<file path="src/rtl/vec_acc_pkg.sv">
// Shared types and constants for the vector accelerator command sequencer.
// The optional checksum byte is enabled with the VSEQ_CHECKSUM_EN macro.
package vec_acc_pkg;

  localparam int NBYTES_DEF = 1024;
  localparam int ACC_W = 26;
  localparam logic [7:0] ERR_BYTE = 8'hEE;

  typedef enum logic [1:0] {
    OP_SUM  = 2'd0,
    OP_AVG  = 2'd1,
    OP_MAN  = 2'd2,
    OP_EUC2 = 2'd3
  } op_e;

  typedef enum logic [2:0] {
    ST_IDLE,
    ST_ISSUE,
    ST_WAIT_RD,
    ST_EXEC,
    ST_SEND,
    ST_WAIT_TX,
    ST_FINISH,
    ST_ERR
  } seq_state_e;

  // Which kind of byte group is currently streaming out; decides what follows its last byte.
  typedef enum logic [1:0] {
    GRP_ELEM,
    GRP_FINAL,
    GRP_CSUM,
    GRP_ERR
  } grp_e;

  function automatic logic is_reduction(input op_e op);
    return (op == OP_MAN) || (op == OP_EUC2);
  endfunction

endpackage

</file>
<file path="src/rtl/vec_elem_alu.sv">
// Combinational per-element datapath: elementwise SUM/AVG result and the
// MAN/EUC2 reduction term for one (a, b) pair.
module vec_elem_alu
  import vec_acc_pkg::*;
(
  input  op_e         op,
  input  logic [7:0]  a,
  input  logic [7:0]  b,
  output logic [8:0]  elem,
  output logic [15:0] term
);

  logic [8:0] sum;
  logic [7:0] diff;

  always_comb begin
    sum  = {1'b0, a} + {1'b0, b};
    diff = (a >= b) ? (a - b) : (b - a);
    elem = '0;
    term = '0;
    case (op)
      OP_SUM:  elem = sum;
      OP_AVG:  elem = {1'b0, sum[8:1]};
      OP_MAN:  term = {8'd0, diff};
      OP_EUC2: term = {8'd0, diff} * {8'd0, diff};
      default: begin
        elem = '0;
        term = '0;
      end
    endcase
  end

endmodule

</file>
<file path="src/rtl/vec_op_sequencer.sv">
// Command sequencer: reads A/B element pairs, computes SUM/AVG/MAN/EUC2 and
// streams result bytes to the UART TX. VSEQ_CHECKSUM_EN appends an XOR checksum byte.
module vec_op_sequencer
  import vec_acc_pkg::*;
#(
  parameter int NBYTES = NBYTES_DEF,
  parameter int ADDR_W = 10,
  parameter int RD_LAT = 2
) (
  input  logic              clk_in,
  input  logic              reset,
  input  logic              cmd_valid,
  input  logic [7:0]        cmd_code,
  input  logic [1:0]        vec_ready,
  output logic              rd_en,
  output logic [ADDR_W-1:0] rd_addr,
  input  logic [7:0]        rd_byte_a,
  input  logic [7:0]        rd_byte_b,
  output logic              tx_dv,
  output logic [7:0]        tx_byte,
  input  logic              tx_done,
  output logic              busy,
  output logic              done,
  output logic              err
);

  localparam logic [3:0]        WAIT_LAST = 4'(RD_LAT - 1);
  localparam logic [ADDR_W-1:0] IDX_LAST  = ADDR_W'(NBYTES - 1);

  seq_state_e        state;
  op_e               op;
  grp_e              grp;
  logic [ADDR_W-1:0] idx;
  logic [ACC_W-1:0]  acc;
  logic [31:0]       out_sr;
  logic [2:0]        bytes_left;
  logic [3:0]        wcnt;
`ifdef VSEQ_CHECKSUM_EN
  logic [7:0]        csum;
`endif

  logic [8:0]       elem_res;
  logic [15:0]      red_term;
  logic [ACC_W-1:0] acc_next;
  logic             last_idx;
  logic             cmd_bad;
  logic             stream_end;

  vec_elem_alu u_alu (
    .op   (op),
    .a    (rd_byte_a),
    .b    (rd_byte_b),
    .elem (elem_res),
    .term (red_term)
  );

  assign acc_next = acc + ACC_W'(red_term);
  assign last_idx = (idx == IDX_LAST);
  assign cmd_bad  = (cmd_code > 8'd3) || (vec_ready != 2'b11);

  // The last byte of the result stream has just been acknowledged.
  assign stream_end = (state == ST_WAIT_TX) && tx_done && (bytes_left == 3'd1) &&
                      ((grp == GRP_FINAL) || ((grp == GRP_ELEM) && last_idx));

  always_ff @(posedge clk_in) begin
    if (reset) begin
      state      <= ST_IDLE;
      op         <= OP_SUM;
      grp        <= GRP_ELEM;
      idx        <= '0;
      acc        <= '0;
      out_sr     <= '0;
      bytes_left <= '0;
      wcnt       <= '0;
      rd_en      <= 1'b0;
      rd_addr    <= '0;
      tx_dv      <= 1'b0;
      tx_byte    <= '0;
      busy       <= 1'b0;
      done       <= 1'b0;
      err        <= 1'b0;
`ifdef VSEQ_CHECKSUM_EN
      csum       <= '0;
`endif
    end else begin
      case (state)
        ST_IDLE: begin
          if (cmd_valid) begin
            op   <= op_e'(cmd_code[1:0]);
            busy <= 1'b1;
            idx  <= '0;
            acc  <= '0;
`ifdef VSEQ_CHECKSUM_EN
            csum <= '0;
`endif
            if (cmd_bad) begin
              out_sr     <= {24'd0, ERR_BYTE};
              bytes_left <= 3'd1;
              grp        <= GRP_ERR;
              state      <= ST_SEND;
            end else begin
              state <= ST_ISSUE;
            end
          end
        end

        ST_ISSUE: begin
          rd_en   <= 1'b1;
          rd_addr <= idx;
          wcnt    <= '0;
          state   <= ST_WAIT_RD;
        end

        // rd_en is visible in the first WAIT_RD cycle, so EXEC lands exactly RD_LAT cycles later.
        ST_WAIT_RD: begin
          rd_en <= 1'b0;
          if (wcnt == WAIT_LAST) begin
            state <= ST_EXEC;
          end else begin
            wcnt <= wcnt + 4'd1;
          end
        end

        ST_EXEC: begin
          if (is_reduction(op)) begin
            acc <= acc_next;
            if (last_idx) begin
              idx        <= '0;
              out_sr     <= 32'(acc_next);
              bytes_left <= (op == OP_MAN) ? 3'd3 : 3'd4;
              grp        <= GRP_FINAL;
              state      <= ST_SEND;
            end else begin
              idx   <= idx + ADDR_W'(1);
              state <= ST_ISSUE;
            end
          end else begin
            out_sr     <= {23'd0, elem_res};
            bytes_left <= (op == OP_SUM) ? 3'd2 : 3'd1;
            grp        <= GRP_ELEM;
            state      <= ST_SEND;
          end
        end

        ST_SEND: begin
          tx_dv   <= 1'b1;
          tx_byte <= out_sr[7:0];
`ifdef VSEQ_CHECKSUM_EN
          if ((grp == GRP_ELEM) || (grp == GRP_FINAL)) begin
            csum <= csum ^ out_sr[7:0];
          end
`endif
          state <= ST_WAIT_TX;
        end

        ST_WAIT_TX: begin
          tx_dv <= 1'b0;
          if (tx_done) begin
            if (bytes_left > 3'd1) begin
              out_sr     <= out_sr >> 8;
              bytes_left <= bytes_left - 3'd1;
              state      <= ST_SEND;
            end else if (stream_end) begin
              idx <= '0;
`ifdef VSEQ_CHECKSUM_EN
              out_sr     <= {24'd0, csum};
              bytes_left <= 3'd1;
              grp        <= GRP_CSUM;
              state      <= ST_SEND;
`else
              acc   <= '0;
              done  <= 1'b1;
              busy  <= 1'b0;
              state <= ST_FINISH;
`endif
            end else begin
              case (grp)
                GRP_ELEM: begin
                  idx   <= idx + ADDR_W'(1);
                  state <= ST_ISSUE;
                end
                GRP_ERR: begin
                  err   <= 1'b1;
                  busy  <= 1'b0;
                  state <= ST_ERR;
                end
                default: begin
                  idx   <= '0;
                  acc   <= '0;
                  done  <= 1'b1;
                  busy  <= 1'b0;
                  state <= ST_FINISH;
                end
              endcase
            end
          end
        end

        ST_FINISH: begin
          done  <= 1'b0;
          state <= ST_IDLE;
        end

        ST_ERR: begin
          err   <= 1'b0;
          state <= ST_IDLE;
        end

        default: begin
          state <= ST_IDLE;
        end
      endcase
    end
  end

endmodule

</file>
<file path="config.mk">
export PLATFORM = asap7
export DESIGN_NAME = vec_op_sequencer
export DESIGN_NICKNAME = d
export VERILOG_FILES = /design/src/rtl/vec_acc_pkg.sv /design/src/rtl/vec_elem_alu.sv /design/src/rtl/vec_op_sequencer.sv
export SDC_FILE = /design/constraint.sdc
export NUM_CORES = 1
export LEC_CHECK = 0
export BUFFER_PORTS_ARGS = -buffer_cell BUFx2_ASAP7_75t_R
export CAP_MARGIN = 20
export CELL_PAD_IN_SITES_DETAIL_PLACEMENT = 0
export CELL_PAD_IN_SITES_GLOBAL_PLACEMENT = 1
export CORE_ASPECT_RATIO = 1.4
export CORE_UTILIZATION = 35
export CORNER = BC
export DETAILED_ROUTE_END_ITERATION = 8
export PLACE_DENSITY = 0.7
export RECOVER_POWER = 50
export REMOVE_ABC_BUFFERS = 1
export SYNTH_ARGS = -nofsm -noshare
export SYNTH_HDL_FRONTEND = slang
export SYNTH_SLANG_ARGS = --single-unit
</file>
<file path="constraint.sdc">
# times in ps, capacitances in fF
create_clock -name clk_in -period 1010 [get_ports clk_in]
set_clock_uncertainty 10 [all_clocks]
set_input_delay 50.5 -clock clk_in [delete_from_list [all_inputs] [get_ports clk_in]]
set_output_delay 50.5 -clock clk_in [all_outputs]
set_load 5 [all_outputs]
</file>
==> results.tsv <==
stage	metric	value	unit
run_status	status	finished, final reports clean	
sta	finalMaxSlewViolations	0	
setup_path	arrival	906	ps
job	drv_cap	0	
layout	syn_to_final_growth	5.190	%
setup_path	path_depth	31	
floorplanning	core	360.6	um^2
detailed_routing	first_iter_violations	176	
worst_hold_path	whs_path_depth	2	
clocking	postCtsSetupBuffers	0	
placement	dp.cells	1200	
clocking	clkSlewWorstSetupHoldPaths	15	ps
clocking	cts_tree	done	
layout	n_antenna_cell	0	
power	p_leak	86.55	nW
setup_path	path_max_fanout	12	
setup_path	r2r-start	op[1]$_SDFFE_PP0P_	
yosys	synth_top_area_cell	DFFHQNx1	
sta	min_period	883.4	ps
setup_path	required	1033	ps
floorplanning	rows	83	
yosys	ys.flop_type	DFFHQNx1	
clocking	cts-resized-gates	0	
yosys	yosys-top-cells-area	DFFHQNx1, NAND2x1, OA211x2	
sta	setup_tns	0	ps
global_routing	gr-usage-all-layers	0.07495	
setup_path	path_class	in2reg	
clocking	cts.htree.levels	3	
sta	rsz0062_at_grt	no	
yosys	yosysSeqAreaShare	0.2263	
yosys	avgSynthCellArea	0.1228	um^2
sta	post-route-period-util	0.8747	
setup_path	cpPeakStageDelay	76	ps
sta	fin_hold_ws	17.42	ps
setup_path	reg2reg_depth	25	
power	power.density	7689	nW/um^2
layout	drive_above_1_share	0.3622	
clocking	cts_buffers	9	
global_routing	grt_max_degree	54	
global_routing	grt_pass1_wl	4331	um
global_routing	grt_pass1_vias	8438	
setup_path	cp_num_buf_inv	4	
detailed_routing	wl_m2	1014	um
sta	tightest_slew	206.0	ps
worst_hold_path	hold_start	cmd_code[1]	
yosys	synth.top_cell.area_share	0.2263	
clocking	root_buffer	BUFx8	
detailed_routing	ant_nets	0	
global_routing	gr-total-overflow	0	
setup_path	critPathMostFrequentCell	FAx1	
floorplanning	io_pins	53	
detailed_routing	drc	0	
layout	nets	1104	
yosys	ys_ff_latch	99	
layout	final_cells	1215	
worst_hold_path	hold_class	in2reg	
floorplanning	die_w	18.13	um
clocking	clk_path_buf_depth	2	
detailed_routing	vias	9174	
power	ir_drop	3.897	mV
yosys	synth_area	127.5	um^2
detailed_routing	firstDrtPassIters	4	
floorplanning	die_h	24.59	um
detailed_routing	dr_wl_m3	1590	um
detailed_routing	via_per_inst	7.551	
setup_path	worst_setup_path_end_kind	flop	
sta	hold_viol_final	0	
setup_path	crit_family	adder cells	
detailed_routing	dr_wl_m4	145	um
floorplanning	initial_core_util	0.3537	
yosys	synthDistinctLibCells	50	
clocking	hold_buffers	0	
layout	fillers	1815	
floorplanning	die_area	445.8	um^2
sta	setup_viol	0	
yosys	async_reset_ff_frac	0	
setup_path	startpoint_type	input pin	
sta	slew_headroom	0.3563	
sta	max_freq	1.132	GHz
layout	finish.utilization	0.3720	
placement	hpwl	2160	um
setup_path	slowest_stage	FAx1	
detailed_routing	drt_wl_total	2794	um
yosys	synthCells	1039	
setup_path	crit_start	rd_byte_a[0]	
placement	gp_congestion	0.5606	
placement	port_buffers	52	
detailed_routing	wire_per_inst	2.300	um
clocking	clock_latency	44	ps
yosys	ys_warn_count	1	
clocking	cts_sinks	99	
power breakdown:
group / internal (mW) / switching (mW) / total (mW) / leakage (nW)
Combinational: 0.306 / 0.360 / 0.666 / 68.4
Clock: 0.0524 / 0.0554 / 0.108 / 1.99
Sequential: 0.220 / 0.0374 / 0.258 / 16.2
cell usage after synthesis (all sizes together) (10+ instances only):
master and n:
AND2 57, AND3 43, AND4 10, AO21 60, AO22 10, AO221 14
AO32 29, AOI21 22, AOI211 15, BUF 61, DFFHQN 99, FA 29
INV 123, MAJ 20, NAND2 88, NOR2 28, OA21 42, OA211 58
OA31 10, OAI21 13, OR2 29, OR3 46, OR4 18, XNOR2 41
XOR2 21
cell families after synthesis:
| group | after synthesis | share of synthesized area |
|---|---|---|
| AOI/OAI and AO/OA | 309 | 0.3044 |
| buffers and inverters | 184 | 0.08070 |
| and+or+nand+nor | 336 | 0.2433 |
| DFF | 99 | 0.2263 |
| xor gates and xnor gates | 62 | 0.07830 |
| adders and majority gates | 49 | 0.06699 |
layout make-up:
cell class	count	area, um^2	area share
clock buffer	11	1.925	0.01434
clock inverter	4	0.5978	0.004456
inverter	123	5.424	0.04043
multi-input combinational	756	88.38	0.6588
sequential	99	28.87	0.2152
tap	166	4.841	0.03608
timing repair buffer	56	4.126	0.03075
sequential cells by signal, summed over array words and instances, names as in the netlist:
register    cells
acc            26
busy            1
bytes_left      3
done            1
err             1
grp             2
idx            10
op              2
out_sr         26
rd_addr        10
rd_en           1
state           3
tx_byte         8
tx_dv           1
wcnt            4
worst paths after layout:
check | slack, ps | endpoint
worst max register to register | 333 | out_sr[25]$_SDFFE_PP0P_
worst max-delay path | 127 | out_sr[25]$_SDFFE_PP0P_
worst min-delay path | 17 | op[1]$_SDFFE_PP0P_
worst min register to register | 28 | out_sr[6]$_SDFFE_PP0P_
per-layer routing:
metal / GRT usage / share of wire
M6: 0 / 0
M7: 0 / 0
M3: 0.1738 / 0.57
M4: 0.01250 / 0.052
M5: 0.01498 / 0.016
M2: 0.1571 / 0.36
per-stage QoR:
| step | instance area [um^2] | setup WS [ps] | total power, mW |
|---|---|---|---|
| global route | 134.2 | 103.5 | 1.068 |
| finish | 134.2 | 126.6 | 1.032 |
| global placement | 131.7 | 93.92 | 0.9282 |
| detailed placement | 131.7 | 81.75 | 0.9296 |
| floorplan | 122.7 | 118.9 | 0.8380 |
| CTS | 134.2 | 131.0 | 1.035 |
cells in the final DEF, fill, tap and decap left out, types with 7 or more instances in the layout:
| cell | count |
|---|---|
| AO22x1 | 10 |
| AND3x1 | 42 |
| AND2x2 | 56 |
| INVx1 | 121 |
| XNOR2x2 | 40 |
| AOI211x1 | 15 |
| FAx1 | 29 |
| OA31x2 | 10 |
| BUFx8 | 9 |
| NAND2x1 | 86 |
| NOR2x1 | 28 |
| OA21x2 | 42 |
| AO221x1 | 14 |
| AO31x2 | 9 |
| AOI21x1 | 22 |
| MAJx2 | 20 |
| OR3x1 | 45 |
| OR2x2 | 29 |
| DFFHQNx1 | 99 |
| BUFx2 | 53 |
| AND4x1 | 10 |
| XOR2x2 | 19 |
| AO32x1 | 29 |
| OR4x1 | 18 |
| OAI21x1 | 13 |
| AO21x1 | 57 |
| OAI22x1 | 7 |
| OA211x2 | 58 |
Power figures use the tool's default switching activity.
